Note: the PDK is modified. The flow below ran on ASAP7 with modified .lib files, in which the cells' delays, pin capacitances and power were randomly rescaled. The results are therefore not those of the original ASAP7. The other PDK files (.lef, .gds, wire RC) are unchanged.

File: config.mk
export PLATFORM = asap7
export DESIGN_NAME = almacenamiento_doble
export DESIGN_NICKNAME = d
export VERILOG_FILES = /design/src/rtl/almacenamiento_doble.sv
export SDC_FILE = /design/constraint.sdc
export NUM_CORES = 1
export LEC_CHECK = 0
export BUFFER_PORTS_ARGS = -buffer_cell BUFx2_ASAP7_75t_R
export CELL_PAD_IN_SITES_DETAIL_PLACEMENT = 0
export CELL_PAD_IN_SITES_GLOBAL_PLACEMENT = 1
export CORE_ASPECT_RATIO = 1.2
export CORE_UTILIZATION = 49
export CORNER = TC
export CTS_CLUSTER_DIAMETER = 10
export DETAILED_ROUTE_END_ITERATION = 10
export HOLD_SLACK_MARGIN = 15.0
export PLACE_DENSITY_LB_ADDON = 0.1
export SLEW_MARGIN = 20
export SYNTH_ARGS = -nofsm -noshare
export SYNTH_HDL_FRONTEND = slang
export SYNTH_SLANG_ARGS = --single-unit
export TC_NLDM_LIB_FILES = /design/modified/asap7sc7p5t_AO_RVT_TT_nldm_211120.lib /design/modified/asap7sc7p5t_INVBUF_RVT_TT_nldm_220122.lib /design/modified/asap7sc7p5t_OA_RVT_TT_nldm_211120.lib /design/modified/asap7sc7p5t_SIMPLE_RVT_TT_nldm_211120.lib /design/modified/asap7sc7p5t_SEQ_RVT_TT_nldm_220123.lib
export TNS_END_PERCENT = 30
File: constraint.sdc
# times in ps, capacitances in fF
create_clock -name clk -period 420 [get_ports clk]
set_input_delay 42 -clock clk [delete_from_list [all_inputs] [get_ports clk]]
set_output_delay 42 -clock clk [all_outputs]
set_load 1 [all_outputs]
File: src/rtl/almacenamiento_doble.sv
// almacenamiento_doble: double-buffered register storage between a word-by-word writer
// (RTC controller) and a reader (VGA character generator).
//
// The writer fills the hidden back bank and then requests a commit, which swaps the banks
// atomically. The reader only ever sees the front bank, through a registered 1-cycle read.
//
// Parameters
//   DATA_W      width of each stored word
//   ADDR_W      address width of both ports
//   DEPTH       number of valid entries (1 <= DEPTH <= 2**ADDR_W)
//   FULL_COMMIT 1: commit only once every entry has been rewritten; 0: always commit
//
// Ports
//   clk, rst                  clock; synchronous active-low reset
//   wr_en, wr_addr, wr_data   write into the back bank (out-of-range addresses ignored)
//   commit                    request to swap front and back banks
//   rd_en, rd_addr            read request from the front bank
//   rd_data, rd_valid         registered read result (0 for out-of-range addresses)
//   front                     index of the current front bank
//   full                      every entry written since the last accepted commit
//   commit_ack, commit_err    1-cycle result pulses for a commit request
module almacenamiento_doble #(
  parameter int unsigned DATA_W      = 8,
  parameter int unsigned ADDR_W      = 3,
  parameter int unsigned DEPTH       = 8,
  parameter int unsigned FULL_COMMIT = 1
) (
  input  logic              clk,
  input  logic              rst,
  input  logic              wr_en,
  input  logic [ADDR_W-1:0] wr_addr,
  input  logic [DATA_W-1:0] wr_data,
  input  logic              commit,
  input  logic              rd_en,
  input  logic [ADDR_W-1:0] rd_addr,
  output logic [DATA_W-1:0] rd_data,
  output logic              rd_valid,
  output logic              front,
  output logic              full,
  output logic              commit_ack,
  output logic              commit_err
);

  logic [DATA_W-1:0] bank0_q [DEPTH];
  logic [DATA_W-1:0] bank1_q [DEPTH];
  logic [DEPTH-1:0]  dirty_q;
  logic [DEPTH-1:0]  dirty_d;
  logic [DEPTH-1:0]  wr_sel;
  logic              front_q;
  logic [DATA_W-1:0] rd_data_q;
  logic              rd_valid_q;
  logic              ack_q;
  logic              err_q;
  logic [DATA_W-1:0] rd_word;
  logic              commit_ok;
  logic              swap;

  // Address decode by matching against each valid entry: addresses at or beyond DEPTH
  // match nothing, so out-of-range writes are dropped and out-of-range reads return 0.
  always_comb begin
    wr_sel  = '0;
    rd_word = '0;
    for (int unsigned i = 0; i < DEPTH; i++) begin
      if (wr_en && (wr_addr == ADDR_W'(i))) begin
        wr_sel[i] = 1'b1;
      end
      if (rd_addr == ADDR_W'(i)) begin
        rd_word = front_q ? bank1_q[i] : bank0_q[i];
      end
    end
  end

  // Acceptance looks at the mask including this cycle's write, so the last word may
  // arrive together with the commit.
  always_comb begin
    dirty_d   = dirty_q | wr_sel;
    commit_ok = (FULL_COMMIT == 0) || (&dirty_d);
    swap      = commit && commit_ok;
  end

  always_ff @(posedge clk) begin
    if (!rst) begin
      for (int unsigned i = 0; i < DEPTH; i++) begin
        bank0_q[i] <= '0;
        bank1_q[i] <= '0;
      end
      dirty_q    <= '0;
      front_q    <= 1'b0;
      rd_data_q  <= '0;
      rd_valid_q <= 1'b0;
      ack_q      <= 1'b0;
      err_q      <= 1'b0;
    end else begin
      // Writes target the pre-swap back bank, so a same-cycle commit exposes them.
      for (int unsigned i = 0; i < DEPTH; i++) begin
        if (wr_sel[i]) begin
          if (front_q) begin
            bank0_q[i] <= wr_data;
          end else begin
            bank1_q[i] <= wr_data;
          end
        end
      end
      dirty_q    <= swap ? '0 : dirty_d;
      front_q    <= front_q ^ swap;
      ack_q      <= swap;
      err_q      <= commit && !commit_ok;
      // rd_word is decoded from the pre-swap front bank.
      if (rd_en) begin
        rd_data_q <= rd_word;
      end
      rd_valid_q <= rd_en;
    end
  end

  assign rd_data    = rd_data_q;
  assign rd_valid   = rd_valid_q;
  assign front      = front_q;
  assign full       = &dirty_q;
  assign commit_ack = ack_q;
  assign commit_err = err_q;

endmodule
File: asap7_excerpts/config.mk
# Some lines of asap7/config.mk
# A value set with ?= is a default, which the design's own settings replace.
export DONT_USE_CELLS          = *x1p*_ASAP7* *xp*_ASAP7*
export DONT_USE_CELLS          += SDF* ICG*
export PLACE_DENSITY ?= 0.60
export MIN_ROUTING_LAYER       ?= M2
export MIN_CLK_ROUTING_LAYER   ?= M4
export MAX_ROUTING_LAYER       ?= M7
File: asap7_excerpts/tech.lef
# Some lines of asap7/lef/asap7_tech_1x_201209.lef
LAYER M1
  TYPE ROUTING ;
  DIRECTION VERTICAL ;
  PITCH 0.036 ;
  WIDTH 0.018 ;
END M1
LAYER M2
  TYPE ROUTING ;
  DIRECTION HORIZONTAL ;
  WIDTH 0.018 ;
  PITCH 0.045 0.036 ;
END M2
LAYER M3
  TYPE ROUTING ;
  DIRECTION VERTICAL ;
  PITCH 0.036 ;
  WIDTH 0.018 ;
END M3
LAYER M4
  TYPE ROUTING ;
  DIRECTION HORIZONTAL ;
  PITCH 0.048 ;
  WIDTH 0.024 ;
END M4
LAYER M5
  TYPE ROUTING ;
  DIRECTION VERTICAL ;
  PITCH 0.048 ;
  WIDTH 0.024 ;
END M5
LAYER M6
  TYPE ROUTING ;
  DIRECTION HORIZONTAL ;
  PITCH 0.064 ;
  WIDTH 0.032 ;
END M6
LAYER M7
  TYPE ROUTING ;
  DIRECTION VERTICAL ;
  PITCH 0.064 ;
  WIDTH 0.032 ;
  TYPE ROUTING ;
  DIRECTION VERTICAL ;
END M7
# Some lines of asap7/lef/asap7sc7p5t_28_R_1x_220121a.lef
SITE asap7sc7p5t
  CLASS CORE ;
  SIZE 0.054 BY 0.270 ;
END asap7sc7p5t
File: asap7_excerpts/setRC.tcl
# Some lines of asap7/setRC.tcl
# kohm/um and fF/um, for estimates until the routed wires are extracted.
set_layer_rc -layer M2 -resistance 4.62311E-02 -capacitance 1.84542E-01
set_layer_rc -layer M3 -resistance 3.63251E-02 -capacitance 1.53955E-01
set_layer_rc -layer M4 -resistance 2.03083E-02 -capacitance 1.89434E-01
set_layer_rc -layer M5 -resistance 1.93005E-02 -capacitance 1.71593E-01
set_layer_rc -layer M6 -resistance 1.18619E-02 -capacitance 1.76146E-01
set_layer_rc -layer M7 -resistance 1.25311E-02 -capacitance 1.47030E-01
set_wire_rc -signal -resistance 3.23151E-02 -capacitance 1.73323E-01
set_wire_rc -clock -resistance 5.13971E-02 -capacitance 1.44549E-01
File: asap7_excerpts/modified/cells.lib
/* modified .lib (not the original values) */
/* Excerpt of the modified library that the flow read. Cells: for some kinds of gate, the type with
   the most instances after synthesis (run 1). Some cells of the worst setup path after synthesis
   (run 1) are included. Some of that path's arcs have their delay table, with only the index points
   near the path's slews and loads. Of an arc's conditions, only those that set its delay on the
   path are kept. The other tables are samples, cut to their first index points. Units and nominal
   conditions, the same in each file, are given once. Everything else is left out. */
/* /design/modified/asap7sc7p5t_AO_RVT_TT_nldm_211120.lib (modified) */
library (asap7sc7p5t_AO_RVT_TT_nldm_211120) {
  delay_model : table_lookup;
  capacitive_load_unit (1,ff);
  leakage_power_unit : "1pW";
  time_unit : "1ps";
  voltage_unit : "1V";
  input_threshold_pct_fall : 50;
  input_threshold_pct_rise : 50;
  nom_voltage : 0.7;
  output_threshold_pct_fall : 50;
  output_threshold_pct_rise : 50;
  slew_lower_threshold_pct_fall : 10;
  slew_lower_threshold_pct_rise : 10;
  slew_upper_threshold_pct_fall : 90;
  slew_upper_threshold_pct_rise : 90;
  lu_table_template (delay_template_7x7_x1) {
    variable_1 : input_net_transition;
    variable_2 : total_output_net_capacitance;
  }
  power_lut_template (power_template_7x7_x1) {
    variable_1 : input_transition_time;
    variable_2 : total_output_net_capacitance;
  }
  cell (AO21x1_ASAP7_75t_R) {
    area : 0.08748;
    leakage_power () {
      value : 82.5064;
    }
    pin (Y) {
      direction : output;
      function : "(A1 * A2) + (B)";
      timing () {
        related_pin : "A1";
        timing_sense : positive_unate;
        timing_type : combinational;
        cell_rise (delay_template_7x7_x1) {
          index_1 ("5, 10, 20");
          index_2 ("0.72, 1.44, 2.88");
          values ( \
            "28.6084, 34.2235, 44.4268", \
            "30.5094, 36.1218, 46.3156", \
            "34.0012, 39.6195, 49.8341" \
          );
        }
      }
      internal_power () {
        related_pin : "B";
        when : "(!A1 * !A2)";
        rise_power (power_template_7x7_x1) {
          index_1 ("5, 10, 20");
          index_2 ("0.72, 1.44, 2.88");
          values ( \
            "0.0879326, 0.0914596, 0.0943472", \
            "0.0843134, 0.0876412, 0.0906349", \
            "0.0807673, 0.0835719, 0.0873497" \
          );
        }
      }
    }
    pin (A1) {
      direction : input;
      capacitance : 0.489302;
    }
    pin (A2) {
      direction : input;
      capacitance : 0.501618;
    }
    pin (B) {
      direction : input;
      capacitance : 0.502249;
    }
  }
}
/* /design/modified/asap7sc7p5t_INVBUF_RVT_TT_nldm_220122.lib (modified) */
library (asap7sc7p5t_INVBUF_RVT_TT_nldm_211120) {
  lu_table_template (delay_template_7x7_x1) {
    variable_1 : input_net_transition;
    variable_2 : total_output_net_capacitance;
  }
  cell (BUFx2_ASAP7_75t_R) {
    area : 0.0729;
    leakage_power () {
      value : 126.876;
    }
    pin (Y) {
      direction : output;
      function : "A";
    }
    pin (A) {
      direction : input;
      capacitance : 0.464823;
    }
  }
  cell (BUFx6f_ASAP7_75t_R) {
    area : 0.1458;
    pin (Y) {
      direction : output;
      function : "A";
      timing () {
        related_pin : "A";
        timing_sense : positive_unate;
        timing_type : combinational;
        cell_fall (delay_template_7x7_x1) {
          index_1 ("10, 20, 40");
          index_2 ("2.88, 5.76, 11.52, 23.04");
          values ( \
            "31.8344, 35.8852, 42.6665, 54.7652", \
            "38.2687, 42.262, 49.0441, 61.114", \
            "49.0927, 53.2841, 60.3018, 72.4707" \
          );
        }
      }
    }
    pin (A) {
      direction : input;
      capacitance : 1.0465;
    }
  }
  cell (INVx1_ASAP7_75t_R) {
    area : 0.04374;
    leakage_power () {
      value : 29.1605;
    }
    pin (Y) {
      direction : output;
      function : "!A";
      timing () {
        related_pin : "A";
        timing_sense : negative_unate;
        timing_type : combinational;
        cell_rise (delay_template_7x7_x1) {
          index_1 ("5, 10");
          index_2 ("0.72, 1.44");
          values ( \
            "10.0154, 14.2698", \
            "12.6141, 16.8431" \
          );
        }
      }
    }
    pin (A) {
      direction : input;
      capacitance : 0.607529;
    }
  }
}
/* /design/modified/asap7sc7p5t_OA_RVT_TT_nldm_211120.lib (modified) */
library (asap7sc7p5t_OA_RVT_TT_nldm_211120) {
  lu_table_template (delay_template_7x7_x1) {
    variable_1 : input_net_transition;
    variable_2 : total_output_net_capacitance;
  }
  cell (OA21x2_ASAP7_75t_R) {
    area : 0.10206;
    leakage_power () {
      value : 124.475;
    }
    pin (Y) {
      direction : output;
      function : "(A1 * B) + (A2 * B)";
      timing () {
        related_pin : "B";
        timing_sense : positive_unate;
        timing_type : combinational;
        when : "(A1 * !A2)";
        cell_rise (delay_template_7x7_x1) {
          index_1 ("10, 20, 40, 80");
          index_2 ("1.44, 2.88");
          values ( \
            "36.7098, 42.5914", \
            "40.3718, 46.244", \
            "46.8723, 52.8158", \
            "56.6283, 62.7336" \
          );
        }
      }
    }
    pin (A1) {
      direction : input;
      capacitance : 0.576871;
    }
    pin (A2) {
      direction : input;
      capacitance : 0.608287;
    }
    pin (B) {
      direction : input;
      capacitance : 0.59556;
    }
  }
}
/* /design/modified/asap7sc7p5t_SIMPLE_RVT_TT_nldm_211120.lib (modified) */
library (asap7sc7p5t_SIMPLE_RVT_TT_nldm_211120) {
  lu_table_template (delay_template_7x7_x1) {
    variable_1 : input_net_transition;
    variable_2 : total_output_net_capacitance;
  }
  power_lut_template (power_template_7x7_x1) {
    variable_1 : input_transition_time;
    variable_2 : total_output_net_capacitance;
  }
  cell (AND3x1_ASAP7_75t_R) {
    area : 0.08748;
    leakage_power () {
      value : 77.5852;
    }
    pin (Y) {
      direction : output;
      function : "(A * B * C)";
      timing () {
        related_pin : "A";
        timing_sense : positive_unate;
        timing_type : combinational;
        cell_rise (delay_template_7x7_x1) {
          index_1 ("5, 10");
          index_2 ("0.72, 1.44, 2.88");
          values ( \
            "26.0648, 30.5659, 38.2635", \
            "27.6068, 32.1642, 39.7734" \
          );
        }
      }
      internal_power () {
        related_pin : "C";
        rise_power (power_template_7x7_x1) {
          index_1 ("5, 10");
          index_2 ("0.72, 1.44, 2.88");
          values ( \
            "0.121149, 0.126433, 0.132114", \
            "0.117165, 0.122207, 0.127921" \
          );
        }
      }
    }
    pin (A) {
      direction : input;
      capacitance : 0.572062;
    }
    pin (B) {
      direction : input;
      capacitance : 0.536425;
    }
    pin (C) {
      direction : input;
      capacitance : 0.535721;
    }
  }
  cell (NAND2x1_ASAP7_75t_R) {
    area : 0.08748;
    leakage_power () {
      value : 53.8289;
    }
    pin (Y) {
      direction : output;
      function : "(!A) + (!B)";
      timing () {
        related_pin : "A";
        timing_sense : negative_unate;
        timing_type : combinational;
        cell_fall (delay_template_7x7_x1) {
          index_1 ("40, 80, 160");
          index_2 ("1.44, 2.88");
          values ( \
            "26.91, 35.4867", \
            "33.8463, 44.8226", \
            "41.3944, 56.7932" \
          );
        }
      }
    }
    pin (A) {
      direction : input;
      capacitance : 0.970379;
    }
    pin (B) {
      direction : input;
      capacitance : 0.970524;
    }
  }
  cell (NOR2x1_ASAP7_75t_R) {
    area : 0.08748;
    leakage_power () {
      value : 36.1076;
    }
    pin (Y) {
      direction : output;
      function : "(!A * !B)";
      timing () {
        related_pin : "A";
        timing_sense : negative_unate;
        timing_type : combinational;
        cell_rise (delay_template_7x7_x1) {
          index_1 ("5, 10");
          index_2 ("0.72, 1.44");
          values ( \
            "9.97086, 12.985", \
            "11.5862, 14.6242" \
          );
        }
      }
    }
    pin (A) {
      direction : input;
      capacitance : 0.801088;
    }
    pin (B) {
      direction : input;
      capacitance : 0.813744;
    }
  }
  cell (OR2x2_ASAP7_75t_R) {
    area : 0.08748;
    leakage_power () {
      value : 94.6172;
    }
    pin (Y) {
      direction : output;
      function : "(A) + (B)";
      timing () {
        related_pin : "A";
        timing_sense : positive_unate;
        timing_type : combinational;
        cell_rise (delay_template_7x7_x1) {
          index_1 ("5, 10, 20");
          index_2 ("1.44, 2.88");
          values ( \
            "25.0447, 29.6115", \
            "27.4327, 32.021", \
            "31.9909, 36.52" \
          );
        }
      }
    }
    pin (A) {
      direction : input;
      capacitance : 0.547254;
    }
    pin (B) {
      direction : input;
      capacitance : 0.562425;
    }
  }
}
/* /design/modified/asap7sc7p5t_SEQ_RVT_TT_nldm_220123.lib (modified) */
library (asap7sc7p5t_SEQ_RVT_TT_nldm_220123) {
  lu_table_template (delay_template_7x7) {
    variable_1 : input_net_transition;
    variable_2 : total_output_net_capacitance;
  }
  power_lut_template (passive_power_template_7x1) {
    variable_1 : input_transition_time;
  }
  cell (DFFHQNx1_ASAP7_75t_R) {
    area : 0.2916;
    leakage_power () {
      value : 114.868;
    }
    pin (QN) {
      direction : output;
      function : "IQN";
      timing () {
        related_pin : "CLK";
        timing_sense : non_unate;
        timing_type : rising_edge;
        cell_fall (delay_template_7x7) {
          index_1 ("5, 10");
          index_2 ("0.72, 1.44");
          values ( \
            "51.298, 57.2109", \
            "53.2629, 59.1741" \
          );
        }
      }
    }
    pin (CLK) {
      direction : input;
      capacitance : 0.379789;
      internal_power () {
        when : "(!D * !QN)";
        fall_power (passive_power_template_7x1) {
          index_1 ("5, 10");
          values ( \
            "0.671389, 0.667374" \
          );
        }
      }
    }
    pin (D) {
      direction : input;
      capacitance : 0.447058;
    }
    ff (IQN,IQNN) {
      clocked_on : "CLK";
      next_state : "!D";
    }
  }
}
Results with the modified .lib:
# [The excerpt's cells in the synthesized netlist (run 1)]
[synth_cell_usage] cell_type="DFFHQNx1" n=148 total_area_um2=43.157
[synth_cell_usage] cell_type="AO21x1" n=143 total_area_um2=12.510
[synth_cell_usage] cell_type="INVx1" n=127 total_area_um2=5.555
[synth_cell_usage] cell_type="AND3x1" n=107 total_area_um2=9.360
[synth_cell_usage] cell_type="NAND2x1" n=50 total_area_um2=4.374
[synth_cell_usage] cell_type="NOR2x1" n=40 total_area_um2=3.499
[synth_cell_usage] cell_type="OA21x2" n=36 total_area_um2=3.674
[synth_cell_usage] cell_type="BUFx2" n=33 total_area_um2=2.406
[synth_cell_usage] cell_type="OR2x2" n=11 total_area_um2=0.962
[synth_cell_usage] cell_type="BUFx6f" n=7 total_area_um2=1.021
[synth_cell_usage] cell_type="types not in the excerpt (26)" n=140 total_area_um2=16.330
[synth_cell_usage] cell_type="all cells" n=842 total_area_um2=102.847

# [Worst setup path after synthesis (run 1), arc by arc]
# No wires, ideal clock.
[synth_path_start] kind="register to register" launch_clock_arrival_ps=0.0
[synth_arcs] cell_type="DFFHQNx1" arc="CLK to QN" edges="rise to fall" input_slew_ps=0.0 fanout=1 output_load_fF=1.05 arc_delay_ps=52.0
[synth_arcs] cell_type="BUFx6f" arc="A to Y" edges="fall to fall" input_slew_ps=24.4 fanout=7 output_load_fF=5.30 arc_delay_ps=44.0
[synth_arcs] cell_type="BUFx6f" arc="A to Y" edges="fall to fall" input_slew_ps=19.9 fanout=10 output_load_fF=6.28 arc_delay_ps=42.8
[synth_arcs] cell_type="NAND2x1" arc="A to Y" edges="fall to rise" input_slew_ps=21.5 fanout=9 output_load_fF=5.31 arc_delay_ps=57.5
[synth_arcs] cell_type="NAND2x1" arc="A to Y" edges="rise to fall" input_slew_ps=88.9 fanout=3 output_load_fF=2.49 arc_delay_ps=43.0
[synth_arcs] cell_type="BUFx3" arc="A to Y" edges="fall to fall" input_slew_ps=48.3 fanout=10 output_load_fF=6.65 arc_delay_ps=67.2
[synth_arcs] cell_type="NAND2x1" arc="B to Y" edges="fall to rise" input_slew_ps=36.8 fanout=1 output_load_fF=0.60 arc_delay_ps=26.9
[synth_arcs] cell_type="OA21x2" arc="B to Y" edges="rise to rise" input_slew_ps=28.3 fanout=1 output_load_fF=0.45 arc_delay_ps=39.0
[synth_capture] arrival_ps=372.4 required_ps=396.6 slack_ps=24.1

Results with the modified .lib:
==> results of run 1 <==
[final cells by class]
| type | instances | area, um2 | share of cell area [%] |
|---|---|---|---|
| clock buffer | 26 | 5.61 | 4.68 |
| clock inverter | 6 | 0.583 | 0.486 |
| inverter | 129 | 5.76 | 4.80 |
| multi-input combinational | 515 | 50.3 | 42.0 |
| sequential | 148 | 43.2 | 36.0 |
| tap | 116 | 3.38 | 2.82 |
| timing repair buffer | 105 | 11.1 | 9.26 |
[worst max-delay path, stage by stage, from the launching register on]
cell and delay (ps):
DFFHQNx2 86, BUFx6f 55, INVx8 22, BUFx12f 40, BUFx6f 32
[per-layer routing]
metal	global-route usage [%]	part of all wire, %	wire, um
M7	0	0	0
M6	0	0	0
M5	2.41	1.9	49
M4	2.70	8.5	216
M3	23.4	52	1310
M2	25.8	38	954
[timing repair]
action	CTS	global route
cloned	0	5
pin swaps	0	14
endpoints found under the setup margin	13	61
gates resized for setup	2	45
setup buffers	3	14
endpoints found under the hold margin	134	0
hold buffers	27	0
[report_power, final]
group,total [uW],internal (uW),switching [uW],leakage [uW]
Combinational,83.7,39.3,44.3,0.0620
Clock,483,327,156,0.00829
Sequential,515,506,9.05,0.0164
[cells in the mapped netlist, types with 4 or more instances]
cell type	instances	share of area (%)
AND2x2	24	2.0
AND3x1	107	9.1
AND4x1	5	0.50
AO21x1	143	12
AO221x1	4	0.57
AO222x2	8	1.4
AO22x1	4	0.51
BUFx2	33	2.3
BUFx3	8	0.68
BUFx6f	7	0.99
DFFHQNx1	148	42
INVx1	127	5.4
NAND2x1	50	4.3
NOR2x1	40	3.4
OA211x2	27	3.1
OA21x2	36	3.6
OA22x2	5	0.71
OAI21x1	9	1.0
OAI22x1	4	0.57
OR2x2	11	0.94
OR3x1	5	0.43
OR4x1	8	0.79
OR5x1	7	0.79
[stage by stage]
stage | power, uW | hold WS [ps] | util (%) | worst slack (ps) | TNS, ps
2_1_floorplan | 599 | 61.4 | - | 24.1 | 0
3_3_place_gp | 613 | 88.9 | 51.9 | -5.90 | -24.2
3_5_place_dp | 614 | 89.5 | 51.9 | -23.9 | -134
4_1_cts | 1080 | 15.1 | 56.0 | -27.7 | -59.3
5_1_grt | 1100 | 14.3 | 58.1 | -30.7 | -135
6_report | 1080 | 18.9 | 58.1 | -16.2 | -46.9
[how the worst max path moves through the flow]
stage | startpoint | end | slack (ps) | cells past startpoint
finish | front | front | -16 | 4
global route | dirty_q[3] | full | -31 | 4
CTS | dirty_q[3] | full | -28 | 4
detailed placement | front | bank0_q[1][18] | -24 | 5
global placement | front | bank0_q[1][17] | -6 | 5
floorplan | front | bank0_q[1][18] | 24 | 7
[flip-flops by register name (all words and copies together), names as in the netlist]
signal      cells
commit_err      1
dirty_q         8
bank1_q        64
commit_ack      1
bank0_q        64
front           1
rd_data         8
rd_valid        1
[logic make-up (layout without fill, tap and decap cells)]
family | after synthesis | after routing | synth area share, %
buf+inv | 179 | 266 | 9.75
flops | 148 | 148 | 42.0
simple gates | 265 | 265 | 23.3
compound gates | 250 | 250 | 24.9
==> metrics.txt, run 1 <==
Post-Synthesis Mean Instance Area=~0.12 um2; standard-cell row count=58; worst reg2reg path depth=7; width of the die=15.2 um; Hold Vio Cnt, Final=0; Worst Slack Setup Final=-16.2 ps; destination of the worst register-to-register timing path=rd_data[0]; wire length of the first global-routing pass=3780 um; root buf cell=BUFx4; arrival time at the worst endpoint=394 ps; Port-buffer cells=31; Remaining DRCs=0; launch point of the worst hold path=wr_data[5]; routability congestion estimate from global placement=about 0.57; antenna cell count=0; Initial Util=49.8%; average wire length per cell after detail routing=2.42 um; share of layout cells above drive strength 1=28.7%; area of the die=272 um2; clk sink count=148; setup repair after global routing missed its margin=yes; maximum root-to-sink buffer count=2; flip-flop and latch count after synthesis=148; Final Instance Count excl. Fillers=1045; number of distinct library cells after synthesis=36; Slew Limit Fails=0; Seq/Total Area, Yosys=between 40% and 50%; drt pass-1 iters=4; Max Clock Skew=9.06 ps; slew at the pin closest to its max-slew limit=201 ps; pin count of the biggest net entering global routing=80; register-to-register setup slack=-7 ps; Initial DRC Count=231; P per Cell Area=approximately 9000 nW/um2; number of warnings issued by yosys=1; CP Data Required Time=378 ps; terminating pin of the worst hold path=bank1_q[0][29]; TritonCTS clock tree=built; Post-synth ARST share=0%; area added between synthesis and finish=16.6%; Post-DRT Antenna Nets=0; commonest register cell after synthesis=DFFHQNx1; largest fanout of any net on the critical path=6; cell area after layout=120 um2; Post-Syn Nets=about 860; clk slew on worst S/H paths=30 ps; minimum clock period=436 ps; detailed-route vias per instance=7.45; worst slew margin relative to its limit=37.2%; Cell Area, Placed=107 um2; worst-skew pair later-pin latency=159 ps; Setup violations, final=7; area of the mapped netlist=103 um2; type of element launching the critical path=flip-flop; count of boundary I/O pins=32; Hold Path Stages=3; Static Leak=0.0868 uW; Die H=about 18 um; total global-route track usage=11.2%; Layout Nets=935; violations in the final reports=negative setup slack; most common library cell in the layout ignoring fill and taps=DFFHQNx1; core footprint=206 um2; total of fill cells in the finished design=1134; Maximum Capacitance Violations=0; gr ovfl total=0; cell count after synthesis=842; capturing element type of the critical path=primary output; result of the run=complete, but fails checks; number of global-route vias before repair=~7000; type of the setup path with the least slack=flip-flop to primary output; via count=7783; Max H-tree Level=4; TritonCTS Buffers=17; placed insts=between 900 and 1000; estimated wirelength of the detail-placed design=approximately 1700 um; most frequent cells in the layout=147 x DFFHQNx1, 143 x AO21x1, 127 x INVx1; largest vdd supply drop=between 0.003 and 0.004 V; startpoint of the most critical register-to-register path=front; post-detailed-routing wire length=2530 um; HP Class=input pin to flip-flop; fin crit share=104%; Achievable Freq=2290 MHz
No activity file was read; power rests on OpenSTA's default activity.
==> run 2: changes to the inputs <==
--- a/config.mk
+++ b/config.mk
@@ -9,12 +9,14 @@
 export CELL_PAD_IN_SITES_DETAIL_PLACEMENT = 0
 export CELL_PAD_IN_SITES_GLOBAL_PLACEMENT = 1
 export CORE_ASPECT_RATIO = 1.2
-export CORE_UTILIZATION = 49
+export CORE_UTILIZATION = 50
 export CORNER = TC
+export CTS_BUF_LIST = BUFx8_ASAP7_75t_R
 export CTS_CLUSTER_DIAMETER = 10
 export DETAILED_ROUTE_END_ITERATION = 10
 export HOLD_SLACK_MARGIN = 15.0
 export PLACE_DENSITY_LB_ADDON = 0.1
+export RECOVER_POWER = 25
 export SLEW_MARGIN = 20
 export SYNTH_ARGS = -nofsm -noshare
 export SYNTH_HDL_FRONTEND = slang
Results with the modified .lib:
==> run 2 against run 1 <==
  * The flow finishes with violations (max-slew violations, negative setup slack)
  * Sequential cell count did not move
  * Worst hold slack improved by 0.62 ps
  * Routed wire length fell by 3.8%
  * Setup slack improved by 12 ps
  * Critical path depth rose by 1
  * Register-to-register slack improved by 3 ps
  * Sequential power barely moved
  * Combinational power fell by 6.0%
  * Core utilization fell by 2.4 points
==> metrics.txt, run 2 (synthesized netlist as in run 1, its figures left out) <==
area of the die=267 um2; Max Clock Skew=7.91 ps; capturing element type of the critical path=flip-flop; total global-route track usage=11.1%; pin count of the biggest net entering global routing=74; relative contribution of combinational cells to total power=8.3%; via count=7630; antenna cell count=0; count of boundary I/O pins=32; width of the die=15.1 um; Post-DRT Antenna Nets=0; routability congestion estimate from global placement=0.558; Max H-tree Level=4; M3 layer wire length in the routed design=1240 um; Setup violations, final=2; violations in the final reports=max-slew violations, negative setup slack; Initial DRC Count=210; worst-skew pair later-pin latency=approximately 120 ps; post-detailed-routing wire length=2430 um; gr ovfl total=0; area added between synthesis and finish=8.48%; portion of total power attributed to sequential cells=54.6%; Internal Power=728 uW; CP Data Required Time=536 ps; estimated wirelength of the detail-placed design=1690 um; worst slew margin relative to its limit=-48.9%; number of global-route vias before repair=6851; P per Cell Area=8450 nW/um2; average wire length per cell after detail routing=between 2 and 2.5 um; Worst Slack Setup Final=-4.08 ps; most common library cell in the layout ignoring fill and taps=DFFHQNx1; largest fanout of any net on the critical path=21; Static Leak=roughly 0.07 uW; setup repair after global routing missed its margin=yes; fin crit share=101%; TritonCTS Buffers=17; most frequent cells in the layout=147 x DFFHQNx1, 143 x AO21x1, 127 x INVx1; clk slew on worst S/H paths=32 ps; relative contribution of the clock network to total power=a little under two fifths; slew at the pin closest to its max-slew limit=between 400 and 500 ps; largest vdd supply drop=slightly above 0.003 V; HP Class=input pin to flip-flop; core footprint=around 200 um2; maximum root-to-sink buffer count=2; minimum clock period=approximately 420 ps; Port-buffer cells=31; Slew Limit Fails=between 70 and 80; Die H=17.7 um; detailed-route vias per instance=7.68; arrival time at the worst endpoint=540 ps; Layout Nets=886; Achievable Freq=2360 MHz; wire length of the first global-routing pass=3720 um; switching power share of the total=22.8%; registers with the most flip-flops=bank0_q: 64 flops, bank1_q: 64 flops; type of element launching the critical path=flip-flop; DRT M2 WL=a little over 900 um; drt pass-1 iters=4; clk sink count=148; type of the setup path with the least slack=flip-flop to flip-flop; Maximum Capacitance Violations=0; TritonCTS clock tree=built; Post-CTS Repair Setup Buffers=0; standard-cell row count=57; result of the run=complete, but fails checks; amount of wire on M4 after detailed routing=223 um; share of layout cells above drive strength 1=a little under a quarter; Hold Vio Cnt, Final=0; Total Power Consumption=943 uW; Fin Setup TNS=-7.22 ps; root buf cell=BUFx8; Net Switching=215 uW; Initial Util=51.4%; Remaining DRCs=0
[run 2: cell count changes in the layout (fill, tap and decap cells not counted), sizes merged]
cell,change
BUF,-57
CKINVDC,+1
INV,+7
[run 2: worst paths after layout]
path,end,cells past startpoint,start,slack (ps)
setup / recovery,rd_data[1],5,front,-4
hold / removal,bank1_q[0][20],2,wr_data[4],20
setup reg to reg,rd_data[1],5,front,-4
hold reg to reg,bank1_q[1][29],2,bank1_q[1][29],91
[run 2: per-layer routing]
| layer | track usage, % | part of all wire [%] |
|---|---|---|
| M6 | 0 | 0 |
| M5 | 2.71 | 2.3 |
| M7 | 0 | 0 |
| M3 | 22.9 | 51 |
| M4 | 2.31 | 9.2 |
| M2 | 25.8 | 37 |
[run 2: layout make-up]
cell class	count	area [um2]
sequential	148	43.2
timing repair buffer	56	4.83
multi-input combinational	515	49.8
clock inverter	14	1.63
clock buffer	18	3.15
fill	1068	88.7
tap	114	3.32
inverter	129	5.69
[run 2: stage by stage]
step / instance area (um2) / instances / worst slack, ps / hold WS, ps / util, %
floorplan: 103 / 842 / 24.1 / 61.4 / -
global placement: 107 / 959 / 1.23 / 88.8 / 53.2
detailed placement: 107 / 959 / -16.8 / 88.9 / 53.2
CTS: 112 / 994 / -8.90 / 16.8 / 55.7
global route: 112 / 994 / -14.1 / 15.8 / 55.7
finish: 112 / 994 / -4.08 / 19.5 / 55.7
[run 2: timing repair]
item	CTS	global route
endpoints found under the hold margin	6	0
hold buffers	3	0
setup endpoints to repair	10	9
resized for setup	2	1
pin swaps	2	0
[run 2: power by group through the flow]
stage / Combinational (uW) / Sequential (uW) / Clock (uW)
2_1_floorplan: 63.9 / 535 / 0
3_3_place_gp: 77.2 / 536 / 0
3_5_place_dp: 77.8 / 536 / 0
4_1_cts: 78.7 / 515 / 350
5_1_grt: 82.6 / 516 / 363
6_report: 78.7 / 515 / 349
[run 2: critical path: stages, from the launching register on]
cell      delay (ps)
DFFHQNx2          94
BUFx6f            67
AO21x1            58
AO222x2           77
OR5x1             71
OA21x2            47
==> run 3: changes to the inputs <==
--- a/config.mk
+++ b/config.mk
@@ -9,7 +9,7 @@
 export CELL_PAD_IN_SITES_DETAIL_PLACEMENT = 0
 export CELL_PAD_IN_SITES_GLOBAL_PLACEMENT = 1
 export CORE_ASPECT_RATIO = 1.2
-export CORE_UTILIZATION = 50
+export CORE_UTILIZATION = 51
 export CORNER = TC
 export CTS_BUF_LIST = BUFx8_ASAP7_75t_R
 export CTS_CLUSTER_DIAMETER = 10
==> constraint.sdc (replaced) <==
# times in ps, capacitances in fF
create_clock -name clk -period 550 [get_ports clk]
set_input_delay 55 -clock clk [delete_from_list [all_inputs] [get_ports clk]]
set_output_delay 55 -clock clk [all_outputs]
set_load 1 [all_outputs]
Results with the modified .lib:
==> run 3 against run 2 <==
  * The flow now finishes without violations
  * Count of clock-buffer cells in the layout unchanged
  * Global-route usage is 0.52 points higher
  * Sequential share of layout area up 0.75 points
  * Non-clock buffer count is 13 lower
  * Routed wire length grew 2.0%
  * Setup slack improved by 83 ps
  * Register-to-register slack gained 83 ps
  * Fmax is 9.9% lower
  * Sequential power fell by 23%
  * Sequential cell count unchanged
  * Core utilization shrank 0.61 points
  * Via count about the same
  * Largest cell class unchanged
  * Largest power group unchanged
  * Highest routed layer unchanged
==> metrics.txt, run 3 (synthesized netlist as in run 1, its figures left out) <==
maximum root-to-sink buffer count=2; most frequent cells in the layout=147 x DFFHQNx1, 143 x AO21x1, 131 x INVx1; area of the die=263 um2; cell area after layout=~110 um2; Post-CTS Repair Setup Buffers=0; share of layout cells above drive strength 1=22.0%; count of boundary I/O pins=32; most common library cell in the layout ignoring fill and taps=DFFHQNx1; Initial Util=51.8%; Maximum Capacitance Violations=0; largest fanout of any net on the critical path=28; minimum clock period=471 ps; Cell Area, Placed=roughly 110 um2; Max Clock Skew=7.36 ps; slew at the pin closest to its max-slew limit=210 ps; total of fill cells in the finished design=~1100; estimated wirelength of the detail-placed design=between 1500 and 2000 um; clk sink count=148; Die H=17.6 um; Achievable Freq=2120 MHz; core footprint=199 um2; TritonCTS clock tree=built; drt pass-1 iters=4; largest vdd supply drop=0.00212 V; pin count of the biggest net entering global routing=73; standard-cell row count=57; number of global-route vias before repair=6681; registers with the most flip-flops=bank0_q: 64 flops, bank1_q: 64 flops; post-detailed-routing wire length=2480 um; wire length of the first global-routing pass=3740 um; Static Leak=around 0.066 uW; area added between synthesis and finish=6.41%; total global-route track usage=11.6%; worst slew margin relative to its limit=34.4%; gr ovfl total=0; Port-buffer cells=31; result of the run=finished clean; CP Data Required Time=662 ps; worst-skew pair later-pin latency=120 ps; Total Power Consumption=a little under 700 uW; via count=7635; average wire length per cell after detail routing=2.53 um; arrival time at the worst endpoint=approximately 580 ps; routability congestion estimate from global placement=0.569; type of the setup path with the least slack=flip-flop to flip-flop; placed insts=947; Hold Vio Cnt, Final=0; HP Class=input pin to flip-flop; Fin Setup TNS=0 ps; width of the die=15.0 um; Slew Limit Fails=0; root buf cell=BUFx8; type of element launching the critical path=flip-flop; portion of total power attributed to sequential cells=56.9%; clk slew on worst S/H paths=between 20 and 30 ps; relative contribution of combinational cells to total power=8.5%; Initial DRC Count=192; detailed-route vias per instance=approximately 8; P per Cell Area=between 6000 and 7000 nW/um2; TritonCTS Buffers=17; Layout Nets=just under 900; capturing element type of the critical path=flip-flop; fin crit share=between 80% and 90%; setup repair after global routing missed its margin=no; Setup violations, final=0; Remaining DRCs=0; relative contribution of the clock network to total power=about a third; Final Instance Count excl. Fillers=just under 1000; Net Switching=146 uW; Post-DRT Antenna Nets=0; Max H-tree Level=4; switching power share of the total=21.0%; Internal Power=546 uW; antenna cell count=0
run 3: cell types whose count changed in the layout (fill, tap and decap cells not counted), sizes merged:
cell / before / now
BUF: 74 / 61
CKINVDC: 1 / 0
INV: 142 / 143
run 3: worst paths after layout:
check                                    start             end  slack [ps]  cells past startpoint
worst min-delay path                    commit      commit_err          27                      4
worst min register to register  bank0_q[1][18]  bank0_q[1][18]          90                      2
worst max register to register           front      rd_data[7]          79                      7
worst max-delay path                     front      rd_data[7]          79                      7
run 3: critical path, stage by stage, from the launching register on:
cell and delay [ps]:
DFFHQNx2 76, BUFx6f 64, BUFx6f 70, NOR2x1 20, AO21x1 40, AO222x2 76
OR5x1 66, OA21x2 44
run 3: area by class of cell:
type                       count  area [um2]  share of cell area [%]
clock buffer                  18        3.15                    2.88
timing repair buffer          43        3.59                    3.28
inverter                     129        5.69                    5.20
clock inverter                14       0.860                   0.786
multi-input combinational    515        49.7                    45.4
tap                          114        3.32                    3.04
sequential                   148        43.2                    39.4
run 3: metal layers:
metal | vias up | track usage (%) | routed length (um)
M3 | 504 | 24.1 | 1250
M5 | 0 | 2.07 | 30
M6 | 0 | 0 | 0
M7 | - | 0 | 0
M1 | 2881 | - | -
M4 | 31 | 2.91 | 246
M2 | 4219 | 27.1 | 949
run 3: what timing repair did:
item / in CTS / in global routing
endpoints found under the hold margin: 4 / 0
hold buffers: 2 / 0
gates resized for setup: 0 / 0
run 3: per-stage QoR:
step                      setup slack (ps)  hold WS [ps]  util [%]
after detailed placement              91.5          89.5      53.0
after CTS                             83.5          25.8      55.1
after global placement                96.1          88.7      53.0
after global routing                  67.3          22.7      55.1
after floorplan                        154          74.4         -
final                                 79.3          26.7      55.1
run 3: power groups by stage:
stage / Clock, uW / Combinational [uW] / Sequential [uW]
detailed placement: 0 / 57.8 / 409
floorplan: 0 / 48.8 / 409
global route: 250 / 61.2 / 394
global placement: 0 / 57.4 / 410
finish: 240 / 58.5 / 394
CTS: 240 / 58.3 / 394
